`config.mk`:
```
export PLATFORM = asap7
export DESIGN_NAME = audio_dac_serializer
export DESIGN_NICKNAME = d
export VERILOG_FILES = /design/src/rtl/audio_dac_serializer.sv
export SDC_FILE = /design/constraint.sdc
export NUM_CORES = 1
export LEC_CHECK = 0
export BUFFER_PORTS_ARGS = -buffer_cell BUFx4_ASAP7_75t_R
export CORE_UTILIZATION = 40
export CORNER = TC
export DETAILED_ROUTE_END_ITERATION = 12
export REMOVE_ABC_BUFFERS = 1
export SLEW_MARGIN = 10
export SYNTH_ARGS = -nofsm -noshare
export SYNTH_HDL_FRONTEND = slang
export SYNTH_SLANG_ARGS = --single-unit
```
`constraint.sdc`:
```
# times in ps, capacitances in fF
create_clock -name CLOCK_50 -period 330 [get_ports CLOCK_50]
set_clock_uncertainty 20 [all_clocks]
set_input_delay 16.5 -clock CLOCK_50 [delete_from_list [all_inputs] [get_ports CLOCK_50]]
set_output_delay 16.5 -clock CLOCK_50 [all_outputs]
set_load 3 [all_outputs]
```
`src/rtl/audio_dac_serializer.sv`:
```
// Stereo I2S transmitter for the WM8731 DAC path.
// Left/right sample pairs arrive through a valid/ready handshake into a small FIFO.
// They are shifted out MSB-first on AUD_DACDAT, following the codec-mastered AUD_BCLK and
// AUD_DACLRCK. Both codec clocks are sampled as data on CLOCK_50.
//
// Ports:
//   CLOCK_50        system clock (only clock)
//   RESET           asynchronous, active-high reset
//   sample_left     left sample, two's complement
//   sample_right    right sample, two's complement
//   sample_valid    pair present on sample_left/sample_right
//   sample_ready    FIFO not full (combinational)
//   AUD_BCLK        codec bit clock (asynchronous input)
//   AUD_DACLRCK     codec frame clock: low = left, high = right
//   AUD_DACDAT      registered serial data to the codec
//   fifo_level      current FIFO occupancy in stereo pairs
//   underrun_count  saturating count of frames sent with an empty FIFO
module audio_dac_serializer #(
    parameter int unsigned DATA_WIDTH = 16,
    parameter int unsigned FIFO_DEPTH = 4
) (
    input  logic                          CLOCK_50,
    input  logic                          RESET,
    input  logic [DATA_WIDTH-1:0]         sample_left,
    input  logic [DATA_WIDTH-1:0]         sample_right,
    input  logic                          sample_valid,
    output logic                          sample_ready,
    input  logic                          AUD_BCLK,
    input  logic                          AUD_DACLRCK,
    output logic                          AUD_DACDAT,
    output logic [$clog2(FIFO_DEPTH):0]   fifo_level,
    output logic [7:0]                    underrun_count
);

    localparam int unsigned AW = $clog2(FIFO_DEPTH);
    localparam int unsigned CW = (DATA_WIDTH > 1) ? $clog2(DATA_WIDTH) : 1;
    localparam logic [AW:0] FullLevel = (AW + 1)'(FIFO_DEPTH);

    typedef enum logic [1:0] {StIdle, StArm, StShift, StPad} state_e;

    // ---------------- codec clock synchronizers ----------------
    logic bclk_meta_q, bclk_sync_q, bclk_prev_q;
    logic lr_meta_q, lr_sync_q, lr_prev_q;
    logic bclk_fall, lr_fall, lr_rise;

    always_ff @(posedge CLOCK_50 or posedge RESET) begin
        if (RESET) begin
            bclk_meta_q <= 1'b0;
            bclk_sync_q <= 1'b0;
            bclk_prev_q <= 1'b0;
            lr_meta_q   <= 1'b0;
            lr_sync_q   <= 1'b0;
            lr_prev_q   <= 1'b0;
        end else begin
            bclk_meta_q <= AUD_BCLK;
            bclk_sync_q <= bclk_meta_q;
            bclk_prev_q <= bclk_sync_q;
            lr_meta_q   <= AUD_DACLRCK;
            lr_sync_q   <= lr_meta_q;
            lr_prev_q   <= lr_sync_q;
        end
    end

    assign bclk_fall = ~bclk_sync_q & bclk_prev_q;
    assign lr_fall   = ~lr_sync_q & lr_prev_q;
    assign lr_rise   = lr_sync_q & ~lr_prev_q;

    // ---------------- sample FIFO, entries are {left, right} ----------------
    logic [2*DATA_WIDTH-1:0] mem_q [FIFO_DEPTH];
    logic [AW-1:0]           wr_ptr_q, rd_ptr_q;
    logic [AW:0]             level_q;
    logic                    full, empty, push, pop;
    logic [2*DATA_WIDTH-1:0] rd_data;

    assign full         = (level_q == FullLevel);
    assign empty        = (level_q == '0);
    assign sample_ready = ~full;
    assign push         = sample_valid & ~full;
    assign pop          = lr_fall & ~empty;
    assign rd_data      = mem_q[rd_ptr_q];

    always_ff @(posedge CLOCK_50) begin
        if (push) begin
            mem_q[wr_ptr_q] <= {sample_left, sample_right};
        end
    end

    always_ff @(posedge CLOCK_50 or posedge RESET) begin
        if (RESET) begin
            wr_ptr_q <= '0;
            rd_ptr_q <= '0;
            level_q  <= '0;
        end else begin
            if (push) wr_ptr_q <= wr_ptr_q + AW'(1);
            if (pop)  rd_ptr_q <= rd_ptr_q + AW'(1);
            case ({push, pop})
                2'b10:   level_q <= level_q + (AW + 1)'(1);
                2'b01:   level_q <= level_q - (AW + 1)'(1);
                default: level_q <= level_q;
            endcase
        end
    end

    // ---------------- frame / bit sequencer ----------------
    state_e                state_q, state_d;
    logic [DATA_WIDTH-1:0] sh_q, sh_d;
    logic [DATA_WIDTH-1:0] rhold_q, rhold_d;
    logic [CW-1:0]         bitcnt_q, bitcnt_d;
    logic                  dac_q, dac_d;
    logic [7:0]            underrun_q, underrun_d;

    always_ff @(posedge CLOCK_50 or posedge RESET) begin
        if (RESET) begin
            state_q    <= StIdle;
            sh_q       <= '0;
            rhold_q    <= '0;
            bitcnt_q   <= '0;
            dac_q      <= 1'b0;
            underrun_q <= '0;
        end else begin
            state_q    <= state_d;
            sh_q       <= sh_d;
            rhold_q    <= rhold_d;
            bitcnt_q   <= bitcnt_d;
            dac_q      <= dac_d;
            underrun_q <= underrun_d;
        end
    end

    always_comb begin
        state_d    = state_q;
        sh_d       = sh_q;
        rhold_d    = rhold_q;
        bitcnt_d   = bitcnt_q;
        dac_d      = dac_q;
        underrun_d = underrun_q;

        // LR edges take priority: a coincident BCLK fall is the I2S delay slot.
        if (lr_fall) begin
            state_d = StArm;
            dac_d   = 1'b0;
            if (!empty) begin
                sh_d    = rd_data[2*DATA_WIDTH-1:DATA_WIDTH];
                rhold_d = rd_data[DATA_WIDTH-1:0];
            end else begin
                sh_d    = '0;
                rhold_d = '0;
                if (underrun_q != 8'hFF) underrun_d = underrun_q + 8'd1;
            end
        end else if (lr_rise && state_q != StIdle) begin
            // Idle ignores rises so a word is never started mid-frame.
            state_d = StArm;
            dac_d   = 1'b0;
            sh_d    = rhold_q;
        end else if (bclk_fall) begin
            case (state_q)
                StArm: begin
                    dac_d    = sh_q[DATA_WIDTH-1];
                    sh_d     = sh_q << 1;
                    bitcnt_d = CW'(DATA_WIDTH - 1);
                    state_d  = StShift;
                end
                StShift: begin
                    if (bitcnt_q == '0) begin
                        dac_d   = 1'b0;
                        state_d = StPad;
                    end else begin
                        dac_d    = sh_q[DATA_WIDTH-1];
                        sh_d     = sh_q << 1;
                        bitcnt_d = bitcnt_q - CW'(1);
                    end
                end
                default: begin
                    dac_d = 1'b0;
                end
            endcase
        end
    end

    assign AUD_DACDAT     = dac_q;
    assign fifo_level     = level_q;
    assign underrun_count = underrun_q;

endmodule

```
---- Word-level counts from Yosys, hierarchy flattened ----
Memories as Yosys holds them, arrays and structs flattened.
Index checks and enable logic that the tools add are counted.
operators by class
  add/sub/neg operators ................... 6
  multipliers ............................. 0
  divide/modulo/power cells ............... 0
  $lt $le $gt $ge ......................... 0
  eq/ne operators ......................... 9
  shifts and indexed selects .............. 0
  mux-type cells .......................... 22
  bitwise gates (word level) .............. 12
  reductions and logical operators ........ 12
operator list
  operator             count
  $mux 16              6
  $pmux 16 s2          1
  $reduce_and 3->1     3
  $add 8x1->8 const B  1
  $mux 2               4
  $ne 4x4->1 const B   2
  $ne 8x8->1 const B   1
  $pmux 4 s2           1
  $not 1->1            7
  $mux 1               6
  $pmux 3 s2           1
  $reduce_bool 2->1    3
  $and 1x1->1          5
  $reduce_and 5->1     1
  $add 2x1->2 const B  2
  $eq 2x1->1 const B   2
  $eq 2x2->1 const B   2
  $logic_not 4->1      1
  $mux 4               1
  $pmux 2 s2           1
  $reduce_bool 4->1    1
  $sub 4x1->4 const B  1
  $add 3x1->3 const B  1
  $eq 3x3->1 const B   1
  other kinds (6)      6
word-level totals
  register bits after elaboration ......... 60
  bits in latches ......................... 0
  memory bits (writable) .................. 128
  ROM bits ................................ 0
  input bits .............................. 37
  output and inout port bits .............. 13
  memories kept ........................... 1
memories
  memory  words  bits a word  rd ports  clocked after Yosys merged registers in  wr ports  RTL line  RTL
  mem_q   4      32           1         0                                        1         69        logic [2*DATA_WIDTH-1:0] mem_q [FIFO_DEPTH];

---- Longest topological paths before layout ----
Gate-level depths: netlist of run 1.
  word-level depth ........................ 6
  mapped depth ............................ 8
  depth with buffers taken out ............ 5

---- Worst setup path after synthesis of run 1 ----
Ideal clock, no wire load.
  path kind ............................... reg2reg
  start point ............................. reg level_q[1] (netlist: fifo_level[1])
  end point ............................... reg level_q[1] (netlist: fifo_level[1])
  arrival ................................. 247.6 ps
  setup slack ............................. 34.4 ps
  cell stages (with the launch flop) ...... 8
  buffers on the path ..................... 2
  cell sequence ........................... DFFASRHQNx1 AND3x1 OR3x1 BUFx3 BUFx6f OR3x1 NAND2x1 XNOR2x1
between the ends
  word-level cells in the longest chain between the ends .. 5
  elaborated cells on any way between the ends .. 12
  those cells by class .................... add/sub (2); eq/ne (3); mux (1); bitwise (4); reduce/logical (2)
ends and longest elaborated chain
  what                                             RTL line  RTL
  start: declaration                               71        logic [AW:0] level_q;
  start signal: assignment                         97        2'b10: level_q <= level_q + (AW + 1)'(1);
  start signal: assignment                         98        2'b01: level_q <= level_q - (AW + 1)'(1);
  start signal: assignment                         99        default: level_q <= level_q;
  $eq 3x3->1 or $logic_not 3->1 (tied branches)    75, 76
  $not 1->1, on equally long branches              78, 79
  $and 1x1->1, on equally long branches            78, 79
  $eq 2x1->1 or $eq 2x2->1 (tied branches)         96        case ({push, pop})
  $pmux 3 s2 or $reduce_bool 2->1 (tied branches)  n/a
Parallel ways exist; a longest one is shown, timed or not.
A chain may end at the register's enable or synchronous reset.

---- Worst setup path after layout of run 1 ----
  start point ............................. reg level_q[0] (netlist: fifo_level[0])
  end point ............................... mem mem_q[2][2] (netlist name)
between the ends
  word-level cells in the longest chain between the ends .. 5
ends and longest elaborated chain
  what                          RTL line  RTL
  $eq 3x3->1                    75        assign full = (level_q == FullLevel);
  $not 1->1                     78        assign push = sample_valid & ~full;
  $and 1x1->1                   78
  $mux 1                        83        if (push) begin
  $mux 1 (implied by the code)  84        mem_q[wr_ptr_q] <= {sample_left, sample_right};
  end: declaration              69
No other way between the ends.

==> impl_metrics.py, run 1 <==
metrics = {
    "power_and_ir_drop": {
        "swShare_pct": 33.4,
        "p_total_uw": 3570,
        "power.switching_uw": 1190,
        "ir_worst_vdd_mv": 5.44,
        "p_per_area_nw_per_um2": 22800,
        "internal-power_uw": 2370,
        "power_frac_comb_pct": 44.6,
        "p_leak_uw": 0.121,
        "seqPwrFrac_pct": 40.2,
        "p_clk_share_pct": 15.1,
    },
    "grt": {
        "grt_usage_pct": 7.99,
        "grt_pass1_wl_mm": 4.05,
        "grt_max_degree": 43,
        "first_global_vias": 8373,
        "grt-ovfl-total": 0,
    },
    "cts": {
        "clk-insertion-delay-late_ps": 88,
        "cts_tree": "built",
        "cts_buffers": 17,
        "clock-sinks": 188,
        "clk_pin_slew_worst_paths_ps": 18,
        "htree_levels": 4,
        "cts.path.max_buffers": 2,
        "root_buffer": "BUFx4",
    },
    "detailed_routing": {
        "num_vias": 8862,
        "routed_via_density": 6.62,
        "drc": 0,
        "route.m3.wl_mm": 1.18,
        "wl_m4_um": 173,
        "wl_per_cell_um": 1.86,
        "wl_m2_mm": 1.10,
        "drtIter0Drc": 227,
        "route.final.wire_length_mm": 2.50,
        "drtPass1Iterations": 4,
        "drtAntennaViolNets": 0,
    },
    "finish": {
        "area_growth_syn_to_layout_pct": 22.0,
        "fillers": 1672,
        "multi_input_area_um2": 59.7,
        "regArea_um2": 60.1,
        "fin_cells": 1339,
        "drive_gt1_share_pct": 37.0,
        "antenna_cells": 0,
        "final_core_util_pct": 49.9,
        "fin_nets": 1233,
    },
    "synthesis": {
        "synth_cell_types": 35,
        "syn_area_um2": 128,
        "synthFlopType": "DFFHQNx1",
        "synthTopCellsByCount": "AO21x1 (191), NOR2x1 (137), DFFHQNx1 (128)",
        "seq_area_frac_synth_pct": 46.9,
        "ys_seq_elements": 188,
        "synth.most_common_cell": "AO21x1",
        "syn_area_per_cell_um2": 0.139,
        "ys.warnings.count": 1,
        "yosysTopAreaCell": "DFFHQNx1",
        "netlist_top_cells_area": "DFFHQNx1 (29%), DFFASRHQNx1 (18%), AO21x1 (13%)",
        "netlist.area_leader.share_pct": 29.2,
        "async_reset_ff_share_pct": 31.9,
        "synth_cells": 923,
    },
    "sta": {
        "max_freq_mhz": 3120,
        "fin_crit_ps": 320,
        "maxSlewHeadroom_pct": 51.7,
        "timing.final.max_slew_violations": 0,
        "worst-slew-pin-transition_ps": 155,
        "fin_crit_sh_pct": 97.0,
        "fin_tns_setup_ps": 0,
        "final-hold-violation-count": 0,
        "setup_violations": 0,
        "setup_ws_ps": 9.79,
    },
    "setup_path": {
        "r2r_setup_slack_ps": 10,
        "reg2regPathDepth": 7,
        "cp.required_ps": 391,
        "crit_type": "flop to flop",
        "arrival_ps": 381,
        "timing.rr.end": "mem_q[2][2]$_DFFE_PP_",
        "end_kind": "flop",
        "cp-start-kind": "flop",
        "path_max_fanout": 42,
        "regToRegStartpoint": "fifo_level[0]$_DFFE_PP0P_",
    },
    "placed_design": {
        "gp_congestion": 0.564,
        "io_buffers": 49,
        "preCtsSetupSlack_ps": 24.9,
        "place_hpwl_mm": 1.52,
        "dpl.cell_count": 1125,
    },
    "die": {
        "die_y_um": 19.9,
        "rows": 65,
        "die_w_um": 19.9,
        "core_area_um2": 313,
        "start_util_pct": 40.9,
        "die_area_um2": 396,
        "ios": 50,
    },
    "worst_hold_path": {
        "hp-start": "sample_valid",
        "holdPathEnd": "wr_ptr_q[0]$_DFFE_PP0P_",
        "hp-class": "input pin to flop",
        "whs_path_depth": 5,
    },
    "job": {
        "maxCapViolCount": 0,
    },
    "status": {
        "status": "completed",
    },
}
-- area by class of cell --
cell class	count	share of cell area (%)
flip-flops and latches	188	38.5
multi-input cells	624	38.2
repair buffers	258	14.0
clock buffers	19	2.51
well taps	130	2.43
tie cells	60	1.68
inverters	47	1.37
clock inverters	13	1.29
-- worst max-delay path, cell delays in order (launching register included) --
cell and delay (ps):
DFFASRHQNx1 71, NAND2x1 27, OA21x2 34, AND3x1 40, BUFx24 35, NOR2x1 20
AO21x1 25, BUFx2 19
-- registers in the layout, summed over array words and instances (netlist names), 3 cells and up --
name,cells
mem_q,128
fifo_level,3
rhold_q,16
bitcnt_q,4
underrun_count,8
sh_q,16
-- worst max path at each step --
stage | end | cells after the start | start | slack (ps)
floorplan | sh_q[11]$_DFFE_PP0P_ | 5 | rd_ptr_q[0]$_DFFE_PP0P_ | -219
global placement | sh_q[3]$_DFFE_PP0P_ | 5 | fifo_level[1]$_DFFE_PP0P_ | 29
detailed placement | sh_q[7]$_DFFE_PP0P_ | 5 | fifo_level[1]$_DFFE_PP0P_ | 25
CTS | mem_q[2][1]$_DFFE_PP_ | 7 | fifo_level[1]$_DFFE_PP0P_ | 16
global route | mem_q[2][1]$_DFFE_PP_ | 7 | fifo_level[0]$_DFFE_PP0P_ | -0.1
finish | mem_q[2][2]$_DFFE_PP_ | 7 | fifo_level[0]$_DFFE_PP0P_ | 10
-- kinds of logic (layout without fill, tap and decap cells) --
kind of cell              after synthesis  count (layout)  share of synthesized area, %
other                                   1              60                        0.0342
xor gates and xnor gates               11              11                          1.40
buffers and inverters                 110             337                          6.39
DFF                                   188             188                          46.9
AOI/OAI and AO/OA                     301             301                          23.6
and+or+nand+nor                       312             312                          21.7
-- power groups by stage --
| stage | Combinational (uW) | Sequential [uW] | Clock (uW) |
|---|---|---|---|
| floorplan | 1230 | 1480 | 0 |
| global placement | 1480 | 1460 | 0 |
| detailed placement | 1480 | 1460 | 0 |
| CTS | 1590 | 1440 | 549 |
| global route | 1680 | 1450 | 567 |
| finish | 1590 | 1430 | 540 |
-- per-stage QoR --
stage,area [um^2],hold slack [ps]
floorplan,125,-13.9
global placement,137,9.10
detailed placement,137,9.25
CTS,156,1.67
global route,156,2.44
finish,156,7.07
-- what timing repair did --
| action | 4_1_cts | 5_1_grt |
|---|---|---|
| hold endpoints to repair | 195 | 0 |
| hold buffers | 180 | 0 |
| endpoints found under the setup margin | 0 | 5 |
| gates resized for setup | 0 | 0 |
| setup buffers | 0 | 2 |
-- metal layers --
metal | global-route usage (%) | part of all wire, % | vias up
M1 | - | - | 3596
M2 | 19.6 | 44 | 4872
M3 | 15.7 | 47 | 358
M4 | 2.01 | 6.9 | 36
M5 | 1.61 | 1.7 | 0
M6 | 0 | 0 | 0
M7 | 0 | 0 | -
-- layout by cell type (no fill, tap or decap), drive strengths merged --
master | Yosys | final
AND4 | 1 | 1
AO21 | 191 | 191
OA21 | 26 | 26
DFFHQN | 128 | 128
AND5 | 2 | 2
OAI22 | 16 | 16
INV | 47 | 56
CKINVDC | 0 | 4
OR5 | 2 | 2
AO222 | 1 | 1
OAI21 | 10 | 10
XOR2 | 1 | 1
XNOR2 | 10 | 10
BUF | 63 | 277
AND2 | 59 | 59
OA22 | 10 | 10
OA211 | 20 | 20
AOI21 | 10 | 10
AND3 | 13 | 13
OR2 | 27 | 27
OR3 | 31 | 31
NOR2 | 137 | 137
TIEHI | 1 | 60
AOI22 | 8 | 8
DFFASRHQN | 60 | 60
AO32 | 9 | 9
OR4 | 4 | 4
NAND2 | 36 | 36
No activity file was read; power rests on OpenSTA's default activity.
==> inputs of run 2 (changes only) <==
==> constraint.sdc (replaced) <==
# times in ps, capacitances in fF
create_clock -name CLOCK_50 -period 320 [get_ports CLOCK_50]
set_clock_uncertainty 20 [all_clocks]
set_input_delay 16 -clock CLOCK_50 [delete_from_list [all_inputs] [get_ports CLOCK_50]]
set_output_delay 16 -clock CLOCK_50 [all_outputs]
set_load 3 [all_outputs]
==> run 2 against run 1 <==
Register-to-register slack got worse by 4 ps. Sequential cell count did not move. Highest routed layer unchanged. Maximum frequency rose by 1.9%. Worst setup slack got worse by 4.0 ps. Critical path type unchanged. Largest cell class unchanged. Clock power rose by 14%.
==> impl_metrics.py, run 2 (synthesized netlist as in run 1, its figures left out) <==
metrics = {
    "sta": {
        "setup_ws_ps": 5.80,
        "maxSlewHeadroom_pct": 47.4,
        "max_freq_mhz": 3180,
        "final-hold-violation-count": 0,
        "timing.final.max_slew_violations": 0,
        "fin_crit_sh_pct": 98.2,
        "rsz0062_at_grt": "no",
        "setup_violations": 0,
        "fin_crit_ps": 314,
        "worst-slew-pin-transition_ps": 168,
    },
    "finish": {
        "fin_nets": 1225,
        "largest_register_ffs": 128,
        "fin_cells": 1331,
        "reg_top3": "mem_q x128, rhold_q x16, sh_q x16",
        "antenna_cells": 0,
        "mostFrequentLayoutCells": "AO21x1 (191), BUFx2 (166), NOR2x1 (137), DFFHQNx1 (128)",
        "top_register": "mem_q",
        "area_growth_syn_to_layout_pct": 22.0,
        "drive_gt1_share_pct": 36.6,
        "final_common_cell": "AO21x1",
    },
    "job": {
        "maxCapViolCount": 0,
    },
    "grt": {
        "grt_usage_pct": 7.92,
        "grt-ovfl-total": 0,
        "grt_pass1_wl_mm": 3.98,
        "first_global_vias": 8150,
        "grt_max_degree": 65,
    },
    "cts": {
        "clock-sinks": 188,
        "cts_buffers": 17,
        "htree_levels": 4,
        "clk_pin_slew_worst_paths_ps": 22,
        "cts_tree": "built",
        "cts.path.max_buffers": 2,
        "clk-insertion-delay-late_ps": 89,
        "root_buffer": "BUFx4",
    },
    "setup_path": {
        "timing.rr.end": "sh_q[6]$_DFFE_PP0P_",
        "cp.required_ps": 366,
        "crit_type": "flop to flop",
        "reg2regPathDepth": 6,
        "cp-start-kind": "flop",
        "cp_num_buf_inv": 1,
        "max_stage_delay_ps": 74,
        "endpoint": "sh_q[6]$_DFFE_PP0P_",
        "r2r_setup_slack_ps": 6,
        "arrival_ps": 360,
        "path_cells": "BUFx3 -> AND3x1 -> OR4x1 -> OA22x2 -> OA211x2 -> AOI21x1",
        "path_max_fanout": 8,
        "cp.depth": 6,
        "regToRegStartpoint": "fifo_level[1]$_DFFE_PP0P_",
        "setup.worst_path.start": "fifo_level[1]$_DFFE_PP0P_",
        "crit_family": "compound AO/OA/AOI/OAI gates",
        "end_kind": "flop",
        "slowest_stage": "DFFASRHQNx1",
    },
    "placed_design": {
        "preCtsSetupSlack_ps": 16.3,
        "place_hpwl_mm": 1.54,
        "io_buffers": 49,
        "gp_congestion": 0.565,
        "dpl.cell_count": 1130,
    },
    "die": {
        "die_w_um": 19.9,
        "ios": 50,
        "die_area_um2": 396,
        "rows": 65,
        "die_y_um": 19.9,
        "core_area_um2": 313,
        "start_util_pct": 40.9,
    },
    "detailed_routing": {
        "drtAntennaViolNets": 0,
        "num_vias": 8767,
        "routed_via_density": 6.59,
        "wl_per_cell_um": 1.86,
        "drtIter0Drc": 228,
        "drtPass1Iterations": 3,
        "drc": 0,
        "route.final.wire_length_mm": 2.48,
    },
    "power_and_ir_drop": {
        "p_per_area_nw_per_um2": 23600,
        "p_leak_uw": 0.121,
        "ir_worst_vdd_mv": 6.90,
    },
    "worst_hold_path": {
        "hp-class": "input pin to flop",
    },
    "status": {
        "status": "completed",
    },
}
==> run 2: cell count changes in the layout (fill, tap and decap cells not counted), sizes merged <==
cell,change
BUF,-7
CKINVDC,+1
INV,-2
==> run 2: metrics by stage <==
step / util (%) / hold WS (ps) / setup TNS [ps] / power [uW] / instance area, um^2
2_1_floorplan: - / -14.4 / -16971 / 2790 / 125
3_3_place_gp: 43.8 / 8.70 / 0 / 3030 / 137
3_5_place_dp: 43.8 / 8.71 / 0 / 3030 / 137
4_1_cts: 49.8 / 1.20 / 0 / 3700 / 156
5_1_grt: 50.0 / 1.60 / 0 / 3830 / 156
6_report: 50.0 / 5.97 / 0 / 3690 / 156
==> run 2: power by group <==
group	total, uW	internal (uW)	leakage [uW]	switching [uW]
combinational	1610	905	0.0732	700
clock	613	318	0.00850	295
sequential	1470	1240	0.0398	236
total	3690	2460	0.121	1230
==> run 2: cell type report <==
class / count / area [um^2]
clock buffers: 20 / 4.42
clock inverters: 12 / 2.36
fillers: 1612 / 157
inverters: 47 / 2.14
multi-input cells: 624 / 59.7
flip-flops and latches: 188 / 60.1
well taps: 130 / 3.79
tie cells: 60 / 2.62
repair buffers: 250 / 21.1
==> run 2: worst register-to-register path, stage delays in order (launching register included) <==
cell and delay, ps:
DFFASRHQNx1 74, BUFx3 29, AND3x1 19, OR4x1 63, OA22x2 40, OA211x2 36
AOI21x1 12
==> run 2: timing repair <==
action                     CTS  global route
gates resized for setup      0             0
setup endpoints to repair    0             4
hold endpoints to repair   195             1
setup buffers                0             3
hold buffers               165             1
==> run 2: worst min path at each step <==
stage | from | to | slack, ps | cells after the start
final | sample_right[8] | mem_q[1][8]$_DFFE_PP_ | 6 | 6
after global routing | sample_right[3] | mem_q[2][3]$_DFFE_PP_ | 2 | 6
after CTS | sample_valid | fifo_level[2]$_DFFE_PP0P_ | 1 | 5
after detailed placement | AUD_DACLRCK | lr_meta_q$_DFF_PP0_ | 9 | 1
after global placement | AUD_DACLRCK | lr_meta_q$_DFF_PP0_ | 9 | 1
after floorplan | AUD_BCLK | bclk_meta_q$_DFF_PP0_ | -14 | 0
==> run 2: per-layer routing <==
layer / up-vias / track usage, % / share of wire, % / wire length [um]
M1: 3578 / - / - / -
M2: 4841 / 18.8 / 44 / 1080
M3: 306 / 16.0 / 49 / 1210
M4: 42 / 1.94 / 5.8 / 144
M5: 0 / 1.86 / 1.9 / 46
M6: 0 / 0 / 0 / 0
M7: - / 0 / 0 / 0
==> inputs of run 3 (changes only) <==
--- a/config.mk
+++ b/config.mk
@@ -5,6 +5,7 @@
 export SDC_FILE = /design/constraint.sdc
 export NUM_CORES = 1
 export LEC_CHECK = 0
+export ABC_AREA = 1
 export BUFFER_PORTS_ARGS = -buffer_cell BUFx4_ASAP7_75t_R
 export CORE_UTILIZATION = 40
 export CORNER = TC
==> run 3 against run 2 <==
Non-clock buffer count is 14 higher. Total power increased by 1.1%. Global-route usage down 0.26 points. Count of clock-buffer cells in the layout rose by 2. Clock power is 3.8% lower. First-iteration DRC count fell by 49%. Highest routed layer unchanged.
==> impl_metrics.py, run 3 <==
metrics = {
    "cts": {
        "root_buffer": "BUFx4",
        "clk_pin_slew_worst_paths_ps": 18,
        "clock-sinks": 188,
        "htree_levels": 4,
        "cts_tree": "built",
        "clk-insertion-delay-late_ps": 88,
        "cts_buffers": 17,
        "cts.path.max_buffers": 2,
    },
    "placed_design": {
        "io_buffers": 49,
        "place_area_um2": 142,
        "place_hpwl_mm": 1.54,
        "preCtsSetupSlack_ps": 23.3,
        "dpl.cell_count": 1173,
        "gp_congestion": 0.541,
    },
    "power_and_ir_drop": {
        "p_per_area_nw_per_um2": 23100,
        "ir_worst_vdd_mv": 7.44,
        "p_leak_uw": 0.124,
    },
    "finish": {
        "fin_cells": 1388,
        "final_core_util_pct": 49.3,
        "largest_register_ffs": 128,
        "drive_gt1_share_pct": 36.7,
        "area_growth_syn_to_layout_pct": 22.0,
        "design_area_um2": 162,
        "multi_input_area_um2": 64.1,
        "reg_top3": "mem_q x128, rhold_q x16, sh_q x16",
        "final_common_cell": "BUFx2",
        "mostFrequentLayoutCells": "BUFx2 (183), NAND2x1 (177), OA21x2 (132), DFFHQNx1 (128), AO21x1 (97)",
        "top_register": "mem_q",
        "regArea_um2": 60.1,
        "antenna_cells": 0,
        "fillers": 1727,
        "fin_nets": 1278,
    },
    "setup_path": {
        "r2r_setup_slack_ps": 9,
        "cp-start-kind": "flop",
        "timing.rr.end": "mem_q[0][20]$_DFFE_PP_",
        "end_kind": "flop",
        "arrival_ps": 364,
        "regToRegStartpoint": "fifo_level[1]$_DFFE_PP0P_",
        "crit_type": "flop to flop",
        "cp.required_ps": 373,
        "path_max_fanout": 34,
        "reg2regPathDepth": 7,
    },
    "detailed_routing": {
        "num_vias": 8945,
        "routed_via_density": 6.44,
        "drtAntennaViolNets": 0,
        "drc": 0,
        "drtPass1Iterations": 3,
        "route.final.wire_length_mm": 2.45,
        "wl_per_cell_um": 1.76,
        "drtIter0Drc": 116,
    },
    "sta": {
        "timing.final.max_slew_violations": 0,
        "fin_tns_setup_ps": 0,
        "setup_ws_ps": 9.37,
        "final-hold-violation-count": 0,
        "fin_crit_sh_pct": 97.1,
        "fin_crit_ps": 311,
        "max_freq_mhz": 3220,
        "rsz0062_at_grt": "no",
        "maxSlewHeadroom_pct": 57.6,
        "setup_violations": 0,
        "worst-slew-pin-transition_ps": 136,
    },
    "die": {
        "die_area_um2": 409,
        "die_y_um": 20.2,
        "core_area_um2": 328,
        "ios": 50,
        "rows": 67,
        "start_util_pct": 40.4,
        "die_w_um": 20.2,
    },
    "worst_hold_path": {
        "hp-class": "input pin to asynchronous set/reset pin",
    },
    "synthesis": {
        "seq_area_frac_synth_pct": 45.3,
        "netlist_top_cells_area": "DFFHQNx1 (28%), DFFASRHQNx1 (17%), NAND2x1 (12%)",
        "synthTopCellsByCount": "NAND2x1 (177), OA21x2 (132), DFFHQNx1 (128)",
        "synth_cell_types": 27,
        "ys.warnings.count": 1,
        "yosysTopAreaCell": "DFFHQNx1",
        "netlist.area_leader.share_pct": 28.1,
        "syn_area_um2": 133,
        "syn_area_per_cell_um2": 0.138,
        "ys_seq_elements": 188,
        "async_reset_ff_share_pct": 31.9,
        "synth.most_common_cell": "NAND2x1",
        "synth_cells": 959,
        "synthFlopType": "DFFHQNx1",
    },
    "job": {
        "maxCapViolCount": 0,
    },
    "grt": {
        "grt_pass1_wl_mm": 4.09,
        "grt_max_degree": 53,
        "grt_usage_pct": 7.66,
        "grt-ovfl-total": 0,
        "first_global_vias": 8622,
    },
    "status": {
        "status": "completed",
    },
}
run 3: cell count changes after synthesis, sizes merged, moves of 11 or more:
| cell | delta |
|---|---|
| NAND2 | +148 |
| OA21 | +106 |
| INV | +20 |
| AOI21 | +63 |
| AND2 | -57 |
| OAI21 | +52 |
| OR3 | -26 |
| OR2 | -25 |
| OAI22 | -15 |
| AND3 | -11 |
| AO21 | -94 |
| OA211 | -20 |
| NOR2 | -72 |
run 3: through the flow:
stage               hold WS, ps  power [uW]
finish                     3.75        3730
global route               3.81        3880
floorplan                 -14.4        2870
detailed placement         8.56        3070
CTS                        1.78        3750
global placement           8.64        3060
run 3: how the worst max path moves through the flow:
stage,depth (start not counted),startpoint,to,slack (ps)
after floorplan,5,rd_ptr_q[1]$_DFFE_PP0P_,rhold_q[10]$_DFFE_PP0P_,-416
after detailed placement,5,fifo_level[2]$_DFFE_PP0P_,mem_q[1][19]$_DFFE_PP_,23
after CTS,6,fifo_level[2]$_DFFE_PP0P_,mem_q[1][14]$_DFFE_PP_,6
after global placement,5,fifo_level[2]$_DFFE_PP0P_,mem_q[0][5]$_DFFE_PP_,26
after global routing,7,fifo_level[1]$_DFFE_PP0P_,mem_q[0][20]$_DFFE_PP_,0.03
final,7,fifo_level[1]$_DFFE_PP0P_,mem_q[0][20]$_DFFE_PP_,9
run 3: worst max-delay path: stages (launching register included):
cell	delay, ps
DFFASRHQNx1	64
NAND2x1	17
OAI21x1	37
NOR2x2	30
NAND2x2	23
BUFx10	33
OA21x2	34
BUFx2	17
run 3: cell families after synthesis:
family | share of synthesized area [%]
AOI/OAI and AO/OA | 28.5
xor gates and xnor gates | 1.33
buffers and inverters | 6.49
DFF | 45.3
other | 0.0330
and+or+nand+nor | 18.3
run 3: area by class of cell:
cell class	instances	share of cell area [%]
multi-input combinational	643	39.6
sequential	188	37.1
timing repair buffer	264	13.6
clock buffer	22	2.69
tap	134	2.41
inverter	67	1.87
tie	60	1.62
clock inverter	10	1.09
run 3: power breakdown:
part / internal (uW) / switching [uW] / total [uW]
clock network: 305 / 285 / 590
registers: 1220 / 214 / 1430
logic: 850 / 859 / 1710
total: 2370 / 1360 / 3730
run 3: metal layers:
metal / up-vias / global-route usage, % / wire length, um
M3: 251 / 15.9 / 1220
M7: - / 0 / 0
M4: 32 / 1.85 / 127
M6: 0 / 0 / 0
M2: 5016 / 18.0 / 1070
M1: 3646 / - / -
M5: 0 / 1.42 / 33
run 3: repair_timing:
action,CTS,global route
hold endpoints to repair,167,0
hold buffers,181,0
endpoints found under the setup margin,0,17
setup buffers,0,2
gates resized for setup,0,3
